===== config.mk =====
export PLATFORM = ihp-sg13g2
export DESIGN_NAME = rom_leitor
export DESIGN_NICKNAME = d
export VERILOG_FILES = /design/src/rtl/rom_leitor_pkg.sv /design/src/rtl/rom_leitor_fifo.sv /design/src/rtl/rom_leitor.sv
export SDC_FILE = /design/constraint.sdc
export NUM_CORES = 1
export LEC_CHECK = 0
export BUFFER_PORTS_ARGS = -buffer_cell sg13g2_buf_2
export CAP_MARGIN = 20
export CORE_UTILIZATION = 26
export CTS_CLUSTER_SIZE = 6
export DETAILED_ROUTE_END_ITERATION = 8
export SYNTH_ARGS = -nofsm -noshare
export SYNTH_HDL_FRONTEND = slang
export SYNTH_SLANG_ARGS = --single-unit
export TNS_END_PERCENT = 30

===== constraint.sdc =====
create_clock -name CLK -period 3 [get_ports CLK]
set_input_delay 0.45 -clock CLK [delete_from_list [all_inputs] [get_ports CLK]]
set_output_delay 0.45 -clock CLK [all_outputs]
set_load 0.005 [all_outputs]

===== src/rtl/rom_leitor_pkg.sv =====
// Shared widths, end-marker value and FSM state type for the ROM reader.
package rom_leitor_pkg;

  localparam int LARG_END  = 9;
  localparam int LARG_DADO = 8;
  localparam logic [7:0] MARCADOR = 8'hFF;

  typedef enum logic [1:0] {
    OCIOSO = 2'd0,
    LENDO  = 2'd1,
    FINAL  = 2'd2
  } estado_t;

endpackage


===== src/rtl/rom_leitor_fifo.sv =====
// Small synchronous FIFO for the reader's output stream; head is visible combinationally.
module rom_leitor_fifo #(
  parameter int PROFUNDIDADE = 4,
  parameter int LARGURA      = rom_leitor_pkg::LARG_DADO
) (
  input  logic                            clk,
  input  logic                            rst_n,
  input  logic                            i_push,
  input  logic [LARGURA-1:0]              i_dado,
  input  logic                            i_pop,
  output logic [LARGURA-1:0]              o_dado,
  output logic [$clog2(PROFUNDIDADE):0]   o_contagem,
  output logic                            o_vazio,
  output logic                            o_cheio
);

  localparam int LP = $clog2(PROFUNDIDADE);

  logic [LARGURA-1:0] r_mem [PROFUNDIDADE];
  logic [LP-1:0]      r_ptr_esc;
  logic [LP-1:0]      r_ptr_lei;
  logic [LP:0]        r_contagem;
  logic               w_push;
  logic               w_pop;

  assign o_vazio    = (r_contagem == '0);
  assign o_cheio    = (r_contagem == (LP+1)'(PROFUNDIDADE));
  assign o_contagem = r_contagem;
  assign o_dado     = r_mem[r_ptr_lei];

  // A push into a full FIFO is only taken when the head leaves in the same cycle.
  assign w_pop  = i_pop & ~o_vazio;
  assign w_push = i_push & (~o_cheio | w_pop);

  always_ff @(posedge clk or negedge rst_n) begin
    if (!rst_n) begin
      for (int i = 0; i < PROFUNDIDADE; i++) r_mem[i] <= '0;
    end else if (w_push) begin
      r_mem[r_ptr_esc] <= i_dado;
    end
  end

  always_ff @(posedge clk or negedge rst_n) begin
    if (!rst_n) begin
      r_ptr_esc  <= '0;
      r_ptr_lei  <= '0;
      r_contagem <= '0;
    end else begin
      if (w_push) r_ptr_esc <= r_ptr_esc + 1'b1;
      if (w_pop)  r_ptr_lei <= r_ptr_lei + 1'b1;
      case ({w_push, w_pop})
        2'b10:   r_contagem <= r_contagem + 1'b1;
        2'b01:   r_contagem <= r_contagem - 1'b1;
        default: r_contagem <= r_contagem;
      endcase
    end
  end

endmodule


===== src/rtl/rom_leitor.sv =====
// Reads a byte range from a 512x8 registered-read ROM and streams it out on valid/ready.
// Define MARCADOR_FIM_EN to make an 8'hFF byte from the ROM terminate the transfer.
module rom_leitor #(
  parameter int PROFUNDIDADE = 4,
  parameter int LARG_END     = rom_leitor_pkg::LARG_END,
  parameter int LARG_DADO    = rom_leitor_pkg::LARG_DADO
) (
  input  logic                 CLK,
  input  logic                 RST_n,
  input  logic                 Iniciar,
  input  logic [LARG_END-1:0]  EnderecoInicial,
  input  logic [LARG_END:0]    Quantidade,
  output logic [LARG_END-1:0]  Endereco,
  input  logic [LARG_DADO-1:0] Dados,
  output logic [LARG_DADO-1:0] Saida,
  output logic                 Valido,
  input  logic                 Pronto,
  output logic                 Ocupado,
  output logic                 Fim
);

  import rom_leitor_pkg::*;

  localparam int LP = $clog2(PROFUNDIDADE);

  estado_t              r_estado;
  estado_t              w_estado_next;
  logic [LARG_END-1:0]  r_addr_ptr;
  logic [LARG_END-1:0]  r_endereco;
  logic [LARG_END:0]    r_rest_ler;
  logic [LARG_END:0]    r_rest_emitir;
  logic [1:0]           r_v_pipe;
  logic                 r_parar;

  logic [LARG_DADO-1:0] w_fifo_saida;
  logic [LP:0]          w_fifo_contagem;
  logic                 w_fifo_vazio;
  logic                 w_fifo_cheio;
  logic [1:0]           w_em_voo;
  logic [LP+1:0]        w_ocupacao;
  logic                 w_aceita;
  logic                 w_emitir;
  logic                 w_push;
  logic                 w_pop;
  logic                 w_marcador;
  logic                 w_ultimo;
  logic                 w_esvazia;

  // r_v_pipe[0]: address issued this cycle; r_v_pipe[1]: its byte is now on Dados.
  assign w_em_voo   = {1'b0, r_v_pipe[0]} + {1'b0, r_v_pipe[1]};
  assign w_ocupacao = (LP+2)'(w_fifo_contagem) + (LP+2)'(w_em_voo);
  assign w_pop      = ~w_fifo_vazio & Pronto;

`ifdef MARCADOR_FIM_EN
  assign w_marcador = r_v_pipe[1] & (Dados == LARG_DADO'(MARCADOR));
`else
  assign w_marcador = 1'b0;
`endif

  assign w_push   = r_v_pipe[1] & ~w_marcador;
  assign w_aceita = (r_estado == OCIOSO) & Iniciar;
  assign w_emitir = (r_estado == LENDO) & (r_rest_ler != '0) & ~w_fifo_cheio & ~w_marcador
                  & (w_ocupacao < (LP+2)'(PROFUNDIDADE));

  // Finish on the edge where the last byte leaves, so Fim follows it directly.
  assign w_ultimo  = (r_rest_emitir == (LARG_END+1)'(w_pop));
  assign w_esvazia = (w_fifo_contagem == '0)
                   | ((w_fifo_contagem == (LP+1)'(1)) & w_pop);

  always_ff @(posedge CLK or negedge RST_n) begin
    if (!RST_n) r_estado <= OCIOSO;
    else        r_estado <= w_estado_next;
  end

  always_comb begin
    w_estado_next = r_estado;
    unique case (r_estado)
      OCIOSO: if (Iniciar) w_estado_next = (Quantidade == '0) ? FINAL : LENDO;
      LENDO:  if (w_ultimo | ((r_parar | w_marcador) & w_esvazia)) w_estado_next = FINAL;
      FINAL:  w_estado_next = OCIOSO;
      default: w_estado_next = OCIOSO;
    endcase
  end

  always_comb begin
    Ocupado = (r_estado == LENDO);
    Fim     = (r_estado == FINAL);
  end

  always_ff @(posedge CLK or negedge RST_n) begin
    if (!RST_n) begin
      r_addr_ptr    <= '0;
      r_endereco    <= '0;
      r_rest_ler    <= '0;
      r_rest_emitir <= '0;
      r_v_pipe      <= '0;
      r_parar       <= 1'b0;
    end else begin
      if (w_aceita) begin
        r_addr_ptr    <= EnderecoInicial;
        r_rest_ler    <= Quantidade;
        r_rest_emitir <= Quantidade;
        r_parar       <= 1'b0;
      end
      if (w_emitir) begin
        r_endereco <= r_addr_ptr;
        r_addr_ptr <= r_addr_ptr + 1'b1;
        r_rest_ler <= r_rest_ler - 1'b1;
      end
      if (w_pop) r_rest_emitir <= r_rest_emitir - 1'b1;
      // The marker drops itself and everything issued after it.
      if (w_marcador) begin
        r_rest_ler <= '0;
        r_parar    <= 1'b1;
        r_v_pipe   <= 2'b00;
      end else begin
        r_v_pipe   <= {r_v_pipe[0], w_emitir};
      end
    end
  end

  rom_leitor_fifo #(
    .PROFUNDIDADE (PROFUNDIDADE),
    .LARGURA      (LARG_DADO)
  ) u_fifo (
    .clk        (CLK),
    .rst_n      (RST_n),
    .i_push     (w_push),
    .i_dado     (Dados),
    .i_pop      (w_pop),
    .o_dado     (w_fifo_saida),
    .o_contagem (w_fifo_contagem),
    .o_vazio    (w_fifo_vazio),
    .o_cheio    (w_fifo_cheio)
  );

  assign Endereco = r_endereco;
  assign Saida    = w_fifo_saida;
  assign Valido   = ~w_fifo_vazio;

endmodule


* Word level (Yosys, flattened, before mapping)
Cells that the tools add are included.
** Storage, ports and cells
- Flip-flop bits (word level) :: 81
- Bits in latches :: 0
- Bits in writable memories :: 0
- ROM bits :: 0
- Bits of input ports :: 31
- Output and inout port bits :: 20
- Logic and storage cells :: 71
- Memories :: 0
** Cells by class
- $add $sub $neg :: 9
- Multipliers :: 0
- Div/mod/pow operators :: 0
- Magnitude comparators :: 4
- Eq/ne operators :: 8
- Shifts and indexed selects :: 0
- Multiplexer cells :: 16
- Bitwise logic cells :: 12
- Reductions and logical operators :: 9
** Operator list (number)
- $bwmux 32 :: 1
- $mux 10 :: 3
- $mux 8 :: 3
- $sub 10x1->10 const B :: 2
- $mux 9 :: 2
- $bmux 8 s2 :: 1
- $demux 8 s2 :: 1
- $eq 10x1->1 :: 1
- $logic_not 10->1 :: 1
- $reduce_bool 10->1 :: 1
- $add 9x1->9 const B :: 1
- $and 1x1->1 :: 7
- $ge 3x3->1 const B :: 2
- $mux 2 :: 3
- $not 2->3 :: 2
- $pmux 3 s2 :: 1
- $reduce_bool 2->1 :: 3
- $add 2x1->2 const B :: 2
- $add 3x2->4 :: 1
- $eq 2x1->1 const B :: 2
- $eq 2x2->1 const B :: 2
- $lt 4x3->1 const B :: 1
- $pmux 2 s2 :: 1
- $add 3x1->3 const B :: 1
- 12 further kinds :: 13

* Longest topological paths before layout
Gate-level depths: netlist (run 1).
- Depth in word-level cells :: 8
- Depth in mapped cells :: 9
- Depth with buffers taken out :: 7

* By module
A second synthesis (run 1) with hierarchy kept.
** Unflattened totals
- Cell total of the unflattened synthesis :: 397
- Area, all modules :: 7613.0 µm²
** By module, submodules not included
- rom_leitor :: instances 1, cells an instance 270, area each 4236.4 µm², sequential area each 2057.5 µm²
- rom_leitor_fifo :: instances 1, cells an instance 127, area each 3376.6 µm², sequential area each 1910.6 µm²

* Least setup slack after synthesis (run 1)
No wires, ideal clock.
- Path type :: register to output
- From :: register u_fifo.r_ptr_lei[0]
- To :: output port Saida[0]
- Data arrival time :: 763 ps
- Required time :: 2550 ps
- Path slack :: 1787 ps
- Stages on the path, launching flop included :: 3
- Buffers on the path :: 1
- Cells stage by stage :: dfrbpq_1 > buf_1 > mux4_1
** Between the ends
- Longest elaborated chain between the ends :: 4
** Ends and longest elaborated chain
- from (decl) :: RTL line rom_leitor_fifo.sv:21 : logic [LP-1:0] r_ptr_lei;
- from (signal assigned) :: RTL line rom_leitor_fifo.sv:50 : if (w_pop) r_ptr_lei <= r_ptr_lei + 1'b1;
- $not 2->3 (implied by the code) :: RTL line rom_leitor_fifo.sv:29 : assign o_dado = r_mem[r_ptr_lei];
- $bmux 8 s2 :: RTL line rom_leitor_fifo.sv:29
- $mux 8 (implied by the code) (2 in series) :: RTL line rom_leitor_fifo.sv:29
- to (decl) :: RTL line rom_leitor.sv:15 : output logic [LARG_DADO-1:0] Saida,
Every way passes these cells. The select of a mux whose other input is x is not followed.

* Worst setup path after layout (run 1)
- From :: register u_fifo.r_ptr_lei[0]
- To :: output port Saida[6]
The elaborated chain is that of the path after synthesis.

==> metrics, run 1 <==
core box area=roughly 0.028 mm²; Root Driver=buf_8; DR iter-0 viols=167; Worst path max stage delay=between 0.3 and 0.4 ns; Die Y=~200 µm; die area=around 0.041 mm²; syn_area_per_cell=between 15 and 20 µm²; tap cells=0; status=complete, but fails checks; register area share after synthesis=0.539; fraction of layout cells with a size suffix above 1=0.162; Mapped Nets=~400; critical path depth in cells=3; Yosys reg bits=between 80 and 90; Worst setup SP type=flip-flop; Hold Path Class=flip-flop to flip-flop; pwr/cell area=around 570 mW/mm²; Clk pwr share=0.239; Sink Count=slightly above 80; Netlist Area Pre-Place=between 0.007 and 0.008 mm²; Metal2 Usage GRT=0.121; # rows=44; Tot Pwr=just under 5000 µW; Metal4 GRT Util=0.000539; initial core utilization=0.264; CTS buffer count=17; combinational share of power=0.277; Max Freq=approximately 0.6 GHz; Metal3 Use GR=0.0716; Buffers on Ports=50; Post-Synthesis Cells=around 370; CP Cell Sequence=buf_1 -> mux4_1 -> buf_2; ANT nets after route=0; Nets=about 480; initial antenna violation count=0; CTS tree=built; Max Buffers Root-to-Sink=2; switch share=0.251; VDD IR max=~8900 µV; Worst Path Arrival=~1.3 ns; gr ovfl total=0; DR WL/cell=~31 µm; Worst-Margin Slew=between 0.4 and 0.5 ns; max cap viols=0; hold depth=0; RSZ-0062 raised after global routing=no; drt pass-1 iters=4; GR peak layer=Metal2; P_leak=~1.3 µW; DP HPWL=roughly 11,000 µm; max-fanout violation count=1; endpoints failing setup=0; GRT Util Overall=0.0469; Yosys top cell area share=0.539; Cell variety after synth=34; CTS H-tree lvls=4; normalized max-slew margin=0.812; Clock Skew=0.00456 ns; CP delay by family, top=buffers and inverters; top_reg_cell synth=dfrbpq_1; CTS resizes=0; failing checks=fanout limit; Post-route DRC=0; die width=just over 200 µm; CP Max Fanout=8; Final period util=0.572; Final WS setup=about 1.3 ns; WL final=about 14,000 µm; # fillers=1,808; dominant cells by area after synthesis=dfrbpq_1 54%, mux2_1 9.4%, mux4_1 4.1%; first-pass GRT wire length=between 20,000 and 25,000 µm; Area Growth Syn to Fin=17.3%; crit path kind=flip-flop to primary output; sequential power share=0.484; Placement Setup Slack=~1.4 ns; cell taking the most area after synthesis=dfrbpq_1; most instantiated cells after synthesis=81 x dfrbpq_1, 38 x mux2_1, 29 x nand3_1; Yosys Warn Count=1; Ports=a little over 50; Worst Reg-to-Reg Cells=6; max-slew violations=0; largest net degree at the start of global routing=17; count leader, synth=dfrbpq_1; Clock Pin Slew Worst Setup and Hold Paths=0.03 ns; Critical-path top delay cell=buf_1; Internal Power=roughly 3700 µW; cts hold-fix bufs=0; vias per cell=approximately 7; Min Clock Period, post-route=1.72 ns; Req. time, crit path=around 2.6 ns; setup TNS=0 ns; GPL Wtd Cong=roughly 0.50; WP buf/inv=2; vias post-DR=3,170; fin util=0.310; Inserted Diodes=0; CP endpoint kind=primary output; Psw=approximately 1200 µW; Hold Vio Cnt, Final=0; # Post-CTS Setup Buffers=0; worst skew pair latency=around 0.30 ns; vias in the first global route=3,234
## power by group through the flow
stage	Sequential, µW	Clock [µW]	Combinational [µW]
6_report	2390	1180	1370
3_3_place_gp	2380	0	1330
5_1_grt	2430	1240	1500
3_5_place_dp	2400	0	1370
2_1_floorplan	2320	0	1110
4_1_cts	2390	1200	1380
## layout make-up
type                       instances  area (µm²)  area share
clock buffer                      17         749      0.0868
clock inverter                    15        81.6     0.00946
inverter                          21         125      0.0145
multi-input combinational        252        3050       0.353
sequential                        81        3970       0.460
timing repair buffer              78         657      0.0761
## metrics by stage
step / instances / hold WS [ns] / area (µm²)
after floorplan: 371 / 0.203 / 7360
after global placement: 432 / 0.224 / 7800
after detailed placement: 432 / 0.229 / 7800
after CTS: 464 / 0.237 / 8630
after global routing: 464 / 0.243 / 8630
final: 464 / 0.233 / 8630
## layout by cell type (no fill, tap or decap), types with 3 or more instances in the layout
| master | Yosys | routed |
|---|---|---|
| and2_1 | 5 | 5 |
| or4_1 | 3 | 3 |
| nand3_1 | 29 | 29 |
| nand3b_1 | 7 | 7 |
| or3_1 | 6 | 6 |
| a21oi_1 | 11 | 11 |
| xnor2_1 | 6 | 6 |
| nor2b_1 | 5 | 5 |
| buf_16 | 0 | 16 |
| a21o_1 | 5 | 5 |
| dfrbpq_1 | 81 | 81 |
| nor2_1 | 18 | 18 |
| mux2_1 | 38 | 38 |
| nor4_2 | 3 | 3 |
| a22oi_1 | 16 | 16 |
| nor3_1 | 9 | 9 |
| nand2_1 | 28 | 28 |
| o21ai_1 | 22 | 22 |
| a221oi_1 | 6 | 6 |
| and3_1 | 4 | 4 |
| nand4_1 | 5 | 5 |
| buf_1 | 5 | 28 |
| buf_2 | 6 | 50 |
| nor4_1 | 7 | 7 |
| or2_1 | 5 | 5 |
| mux4_1 | 8 | 8 |
| inv_1 | 19 | 34 |
## flip-flops by register name, indices dropped and copies added, names as in the netlist
register,cells
u_fifo.r_mem,32
r_addr_ptr,9
r_rest_emitir,10
r_rest_ler,10
r_v_pipe,2
r_estado,2
u_fifo.r_ptr_esc,2
u_fifo.o_contagem,3
u_fifo.r_ptr_lei,2
Endereco,9
## layer usage
layer | up-vias | routed length, µm
Metal1 | 1591 | -
Metal2 | 1504 | 7640
Metal3 | 75 | 6170
Metal4 | 0 | 361
Metal5 | - | 0
## cells by family after synthesis
kind of cell              synth area share
AOI/OAI and AO/OA                   0.0848
xor gates and xnor gates            0.0118
buffers and inverters               0.0461
DFF                                  0.539
muxes                                0.135
and+or+nand+nor                      0.183
## worst register-to-register path: cells and delay by family (launching register included)
family	cells	stage delay [ns]
buffers and inverters	2	0.42
DFF	1	0.22
muxes	1	0.20
and+or+nand+nor	3	0.54
## worst paths after layout
| kind | slack [ns] | start | to |
|---|---|---|---|
| min in group asynchronous | 0.39 | RST_n | u_fifo.r_mem[3] |
| worst min register to register | 0.23 | r_v_pipe[0] | r_v_pipe[1] |
| worst max register to register | 1.51 | r_rest_ler[0] | Endereco[8] |
| worst min-delay path | 0.23 | r_v_pipe[0] | r_v_pipe[1] |
| max in group asynchronous | 1.82 | RST_n | r_rest_ler[2] |
| worst max-delay path | 1.28 | u_fifo.r_ptr_lei[0] | Saida[6] |
Note: power is estimated with default switching activity, not from simulation.
==> run 2: changes to the inputs <==
==> constraint.sdc (replaced) <==
create_clock -name CLK -period 1.45 [get_ports CLK]
set_input_delay 0.2175 -clock CLK [delete_from_list [all_inputs] [get_ports CLK]]
set_output_delay 0.2175 -clock CLK [all_outputs]
set_load 0.005 [all_outputs]
==> run 2 against run 1 <==
Against the previous run:
- the flow still finishes with violations (fanout limit)
- final cell count increased by 2.4%
- sequential share of layout area decreased by 0.54 points
- core utilization increased by 0.37 points
- register-to-register slack got worse by 1.4 ns
- global-route usage about the same
- final area increased by 1.2%
- setup slack got worse by 1.2 ns
- clock-buffer cell count unchanged
- wire length increased by 0.15%
- largest cell class unchanged
==> metrics, run 2 (same netlist as run 1, synthesis figures left out) <==
max reg flops=32 (unchanged); Final WS setup=0.120 ns (was 1.28 ns); # rows=44 (unchanged); crit path kind=flip-flop to primary output (unchanged); DR WL Metal3=6410 µm (was 6170 µm); cell repeated most along the worst path=buf_2; first-pass GRT wire length=22,200 µm (was 22,100 µm); CP Max Fanout=8 (unchanged); vias post-DR=3,170 (unchanged); Tot Pwr=10,300 µW (was 4930 µW); die width=203 µm (unchanged); DP HPWL=10,900 µm (was 10,800 µm); status=complete, but fails checks (unchanged); tap cells=0 (unchanged); Hold Path Class=input pin to flip-flop (was flip-flop to flip-flop); die area=0.0413 mm² (unchanged); Placement Setup Slack=0.114 ns (was 1.44 ns); max-slew violations=0 (unchanged); cts hold-fix bufs=0 (unchanged); CTS buffer count=17 (unchanged); CTS H-tree lvls=4 (unchanged); Worst path max stage delay=0.30 ns (was 0.34 ns); pwr/cell area=1180 mW/mm² (was 571 mW/mm²); Root Driver=buf_8 (unchanged); Nets=493 (was 482); Worst Path Arrival=1.11 ns (was 1.27 ns); Die Y=203 µm (unchanged); VDD IR max=9960 µV (was 8940 µV); Hold Vio Cnt, Final=0 (unchanged); RSZ-0062 raised after global routing=yes (was no); drt pass-1 iters=4 (unchanged); CP delay by family, top=buffers and inverters (unchanged); CTS tree=built (unchanged); Critical-path top delay cell=mux4_1 (was buf_1); CP endpoint kind=primary output (unchanged); Min Clock Period, post-route=around 1.3 ns; endpoints failing setup=0 (unchanged); max cap viols=0 (unchanged); GPL Wtd Cong=0.507 (was 0.496); most common cell after layout, fill and taps aside=dfrbpq_1 (unchanged); hold slack=0.110 ns (was 0.233 ns); WL Metal2=7540 µm (was 7640 µm); initial core utilization=0.264 (unchanged); Final period util=0.917; CP Cell Sequence=buf_2 -> mux4_1 -> buf_2 (was buf_1 -> mux4_1 -> buf_2); Sink Count=81 (unchanged); Ports=51 (unchanged); Worst setup SP type=flip-flop (unchanged); max-fanout violation count=1 (unchanged); Req. time, crit path=1.23 ns (was 2.55 ns); Most flops, register=u_fifo.r_mem (unchanged); DR top layer=Metal4 (unchanged); normalized max-slew margin=0.788 (was 0.812); vias per cell=6.67 (was 6.83); P_leak=1.25 µW (was 1.26 µW); failing checks=fanout limit (unchanged); Clock Skew=0.00743 ns (was 0.00456 ns); Buffers on Ports=50 (unchanged); DR iter-0 viols=185 (was 167); Clock Pin Slew Worst Setup and Hold Paths=0.03 ns (about the same); GRT Util Overall=0.0467 (was 0.0469); Metal4 routed wirelength=233 µm (was 361 µm); initial antenna violation count=0 (unchanged); Max Buffers Root-to-Sink=2 (unchanged); Max Freq=roughly 0.75 GHz; worst skew pair latency=0.29 ns (was 0.30 ns); Inserted Diodes=0 (unchanged); vias in the first global route=3,347 (was 3,234); WL final=14,200 µm (about the same); largest net degree at the start of global routing=17 (unchanged); WP buf/inv=2 (unchanged); Area Growth Syn to Fin=18.7% (was 17.3%); DR WL/cell=29.9 µm (was 30.5 µm); Post-route DRC=0 (unchanged); core box area=0.0279 mm² (unchanged); Worst-Margin Slew=0.531 ns (was 0.472 ns); gr ovfl total=0 (unchanged); fraction of layout cells with a size suffix above 1=0.173 (was 0.162); setup TNS=0 ns (unchanged); ANT nets after route=0 (unchanged); most frequent cells in the layout=81 x dfrbpq_1, 55 x buf_2, 38 x mux2_1 (was 81 x dfrbpq_1, 50 x buf_2, 38 x mux2_1); largest registers=u_fifo.r_mem x32, r_rest_emitir x10, r_rest_ler x10 (unchanged)
run 2: cell count changes in the layout (fill, tap and decap cells not counted), sizes merged:
cell / delta
buf: +11
run 2: area by class of cell:
type / count / area, µm²
Fill cell: 1814 / 19100
Sequential cell: 81 / 3970
Multi-Input combinational cell: 252 / 3050
Timing Repair Buffer: 89 / 760
Clock buffer: 17 / 749
Inverter: 21 / 125
Clock inverter: 15 / 81.6
run 2: metal layers:
metal	vias up	GRT usage
Metal5	-	0
Metal4	0	0
Metal3	59	0.0771
Metal2	1492	0.114
Metal1	1619	-
run 2: worst paths after layout:
path                                startpoint                   to  cells past startpoint  slack [ns]
min reg2reg                        r_v_pipe[0]          r_v_pipe[1]                      0        0.22
max reg2reg                      r_rest_ler[0]          Endereco[1]                      7        0.12
min in group asynchronous                RST_n  u_fifo.r_ptr_lei[0]                      1        0.19
max                        u_fifo.r_ptr_lei[0]             Saida[7]                      3        0.12
min                         EnderecoInicial[8]        r_addr_ptr[8]                      3        0.11
max in group asynchronous                RST_n     u_fifo.r_mem[22]                      3        0.80
run 2: per-stage QoR:
| stage | instances | util | area [µm²] |
|---|---|---|---|
| final | 475 | 0.313 | 8730 |
| after global routing | 475 | 0.313 | 8730 |
| after CTS | 475 | 0.313 | 8730 |
| after detailed placement | 443 | 0.283 | 7900 |
| after global placement | 443 | 0.283 | 7900 |
| after floorplan | 371 | - | 7360 |
run 2: repair_timing:
item | 4_1_cts | 5_1_grt
endpoints found under the setup margin | 0 | 3
gates resized for setup | 0 | 2
setup buffers | 0 | 0
run 2: power breakdown:
group	total (µW)	internal, µW	switching (µW)
Combinational	2920	1570	1350
Clock	2430	1680	748
Sequential	4930	4450	481
run 2: worst reg2reg max path: stages, from the launching register on:
cell and delay (ns):
dfrbpq_1 0.22, nor4_2 0.22, and3_1 0.18, nand3b_1 0.16
buf_4 0.17, buf_1 0.13, nand2_1 0.08, o21ai_1 0.04
==> run 3: changes to the inputs <==
==> constraint.sdc (replaced) <==
create_clock -name CLK -period 1.5 [get_ports CLK]
set_input_delay 0.225 -clock CLK [delete_from_list [all_inputs] [get_ports CLK]]
set_output_delay 0.225 -clock CLK [all_outputs]
set_load 0.005 [all_outputs]
==> run 3 against run 2 <==
Against the previous run:
- the flow still finishes with violations (fanout limit)
- clock skew about the same
- setup slack improved by 0.011 ns
- sequential power shrank 3%
- final area is 0.64% higher
- via count fell by 0.54%
- clock-buffer cell count is the same
- die area did not move
- critical path depth rose by 5
- hold slack gained 0.0073 ns
- global-route usage about the same
==> metrics, run 3 (same netlist as run 1, synthesis figures left out) <==
CP Cell Sequence=nor4_2 -> and3_1 -> nand3b_1 -> buf_1 -> buf_8 -> buf_8 -> or3_1 -> nand4_1 (was buf_2 -> mux4_1 -> buf_2); VDD IR max=11,900 µV (was 9960 µV); initial core utilization=0.264 (unchanged); Critical-path top delay cell=dfrbpq_1 (was mux4_1); DR WL Metal3=6300 µm (was 6410 µm); vias in the first global route=3,326 (was 3,347); Metal4 routed wirelength=258 µm (was 233 µm); Final period util=0.913; Worst setup SP type=flip-flop (unchanged); Nets=493 (unchanged); DR WL/cell=29.6 µm (was 29.9 µm); CTS H-tree lvls=4 (unchanged); WL final=14,000 µm (was 14,200 µm); Worst Path Arrival=1.51 ns (was 1.11 ns); Req. time, crit path=1.65 ns (was 1.23 ns); P_leak=1.25 µW (about the same); first-pass GRT wire length=22,200 µm (about the same); normalized max-slew margin=0.808 (was 0.788); DP HPWL=10,700 µm (was 10,900 µm); GPL Wtd Cong=0.503 (was 0.507); Worst path max stage delay=0.22 ns (was 0.30 ns); Root Driver=buf_8 (unchanged); Inserted Diodes=0 (unchanged); CP delay by family, top=simple AND/OR/NAND/NOR gates (was buffers and inverters); largest net degree at the start of global routing=17 (unchanged); Clock Pin Slew Worst Setup and Hold Paths=0.03 ns (about the same); Ports=51 (unchanged); Clock Skew=0.00760 ns (was 0.00743 ns); endpoints failing setup=0 (unchanged); RSZ-0062 raised after global routing=no (was yes); failing checks=fanout limit (unchanged); largest registers=u_fifo.r_mem x32, r_rest_emitir x10, r_rest_ler x10 (unchanged); vias per cell=6.64 (was 6.67); CTS tree=built (unchanged); Hold Path Class=input pin to flip-flop (unchanged); Worst-Margin Slew=0.482 ns (was 0.531 ns); status=complete, but fails checks (unchanged); Sink Count=81 (unchanged); Metal3 Use GR=0.0759 (was 0.0771); WP buf/inv=3 (was 2); Metal2 Usage GRT=0.116 (was 0.114); most common cell after layout, fill and taps aside=dfrbpq_1 (unchanged); tap cells=0 (unchanged); Placement Setup Slack=0.119 ns (was 0.114 ns); Min Clock Period, post-route=1.37 ns; vias post-DR=3,153 (was 3,170); CP endpoint kind=flip-flop (was primary output); die width=203 µm (unchanged); CTS buffer count=17 (unchanged); fraction of layout cells with a size suffix above 1=0.177 (was 0.173); worst skew pair latency=0.29 ns (about the same); Area Growth Syn to Fin=19.5% (was 18.7%); Reg2Reg Setup Slack=0.13 ns (was 0.12 ns); GRT Util Overall=0.0469 (was 0.0467); Most flops, register=u_fifo.r_mem (unchanged); Post-route DRC=0 (unchanged); die area=0.0413 mm² (unchanged); initial antenna violation count=0 (unchanged); pwr/cell area=1150 mW/mm² (was 1180 mW/mm²); Buffers on Ports=50 (unchanged); gr ovfl total=0 (unchanged); Metal4 GRT Util=0 (unchanged); DR iter-0 viols=95 (was 185); Die Y=203 µm (unchanged); max-fanout violation count=1 (unchanged); CP Max Fanout=7 (was 8); most frequent cells in the layout=81 x dfrbpq_1, 54 x buf_2, 38 x mux2_1 (was 81 x dfrbpq_1, 55 x buf_2, 38 x mux2_1); Hold Vio Cnt, Final=0 (unchanged); Final WS setup=0.131 ns (was 0.120 ns); drt pass-1 iters=4 (unchanged); max cap viols=0 (unchanged); max reg flops=32 (unchanged); setup TNS=0 ns (unchanged); Max Buffers Root-to-Sink=2 (unchanged); core box area=0.0279 mm² (unchanged); crit path kind=flip-flop to flip-flop (was flip-flop to primary output); ANT nets after route=0 (unchanged); cell repeated most along the worst path=buf_8 (was buf_2); Max Freq=between 0.7 and 0.8 GHz; GR peak layer=Metal2 (unchanged); CTS resizes=0 (unchanged); WL Metal2=7480 µm (was 7540 µm); # rows=44 (unchanged); max-slew violations=0 (unchanged)
## run 3: cell count changes in the layout (fill, tap and decap cells not counted)
| cell | delta |
|---|---|
| buf_8 | +4 |
| buf_4 | -1 |
| buf_2 | -1 |
| buf_1 | -2 |
## run 3: final cells by class
class,count,area [µm²]
Fill cell,1784,19100
Sequential cell,81,3970
Multi-Input combinational cell,252,3050
Timing Repair Buffer,89,816
Clock buffer,17,749
Inverter,21,125
Clock inverter,15,81.6
## run 3: per-layer routing
metal   share of wire  vias to the layer above
Metal1              -                     1616
Metal2           0.53                     1478
Metal3           0.45                       56
Metal4          0.018                        3
Metal5        0.00071                        -
## run 3: what timing repair did
| action | CTS | global route |
|---|---|---|
| setup endpoints to repair | 0 | 1 |
| hold buffers | 0 | 0 |
| endpoints found under the hold margin | 0 | 0 |
| setup buffers | 0 | 2 |
## run 3: metrics by stage
stage / power (µW) / area, µm² / std cells / util / hold WS (ns)
after global placement: 7660 / 7950 / 441 / 0.285 / 0.217
after global routing: 10600 / 8790 / 475 / 0.316 / 0.115
after floorplan: 6860 / 7360 / 371 / - / 0.203
after detailed placement: 7780 / 7950 / 441 / 0.285 / 0.215
after CTS: 10200 / 8780 / 473 / 0.315 / 0.100
final: 10100 / 8790 / 475 / 0.316 / 0.117
## run 3: worst reg2reg max path, stage delays in order, from the launching register on
cell      delay [ns]
dfrbpq_1        0.22
nor4_2          0.22
and3_1          0.18
nand3b_1        0.14
buf_1           0.11
buf_8           0.08
buf_8           0.08
or3_1           0.09
nand4_1         0.11
## run 3: power by group
part | switching [µW] | total (µW) | internal, µW
clock | 729 | 2350 | 1620
combinational | 1330 | 3000 | 1680
sequential | 480 | 4780 | 4300
## run 3: path summary, 6_finish.rpt
| kind | start | endpoint | cells after the start |
|---|---|---|---|
| min in group asynchronous | RST_n | u_fifo.o_contagem[0] | 1 |
| worst min-delay path | EnderecoInicial[8] | r_addr_ptr[8] | 3 |
| worst min register to register | r_v_pipe[0] | r_v_pipe[1] | 0 |
| max in group asynchronous | RST_n | u_fifo.r_mem[18] | 3 |
| worst max register to register | r_rest_ler[0] | r_addr_ptr[5] | 8 |
| worst max-delay path | r_rest_ler[0] | r_addr_ptr[5] | 8 |
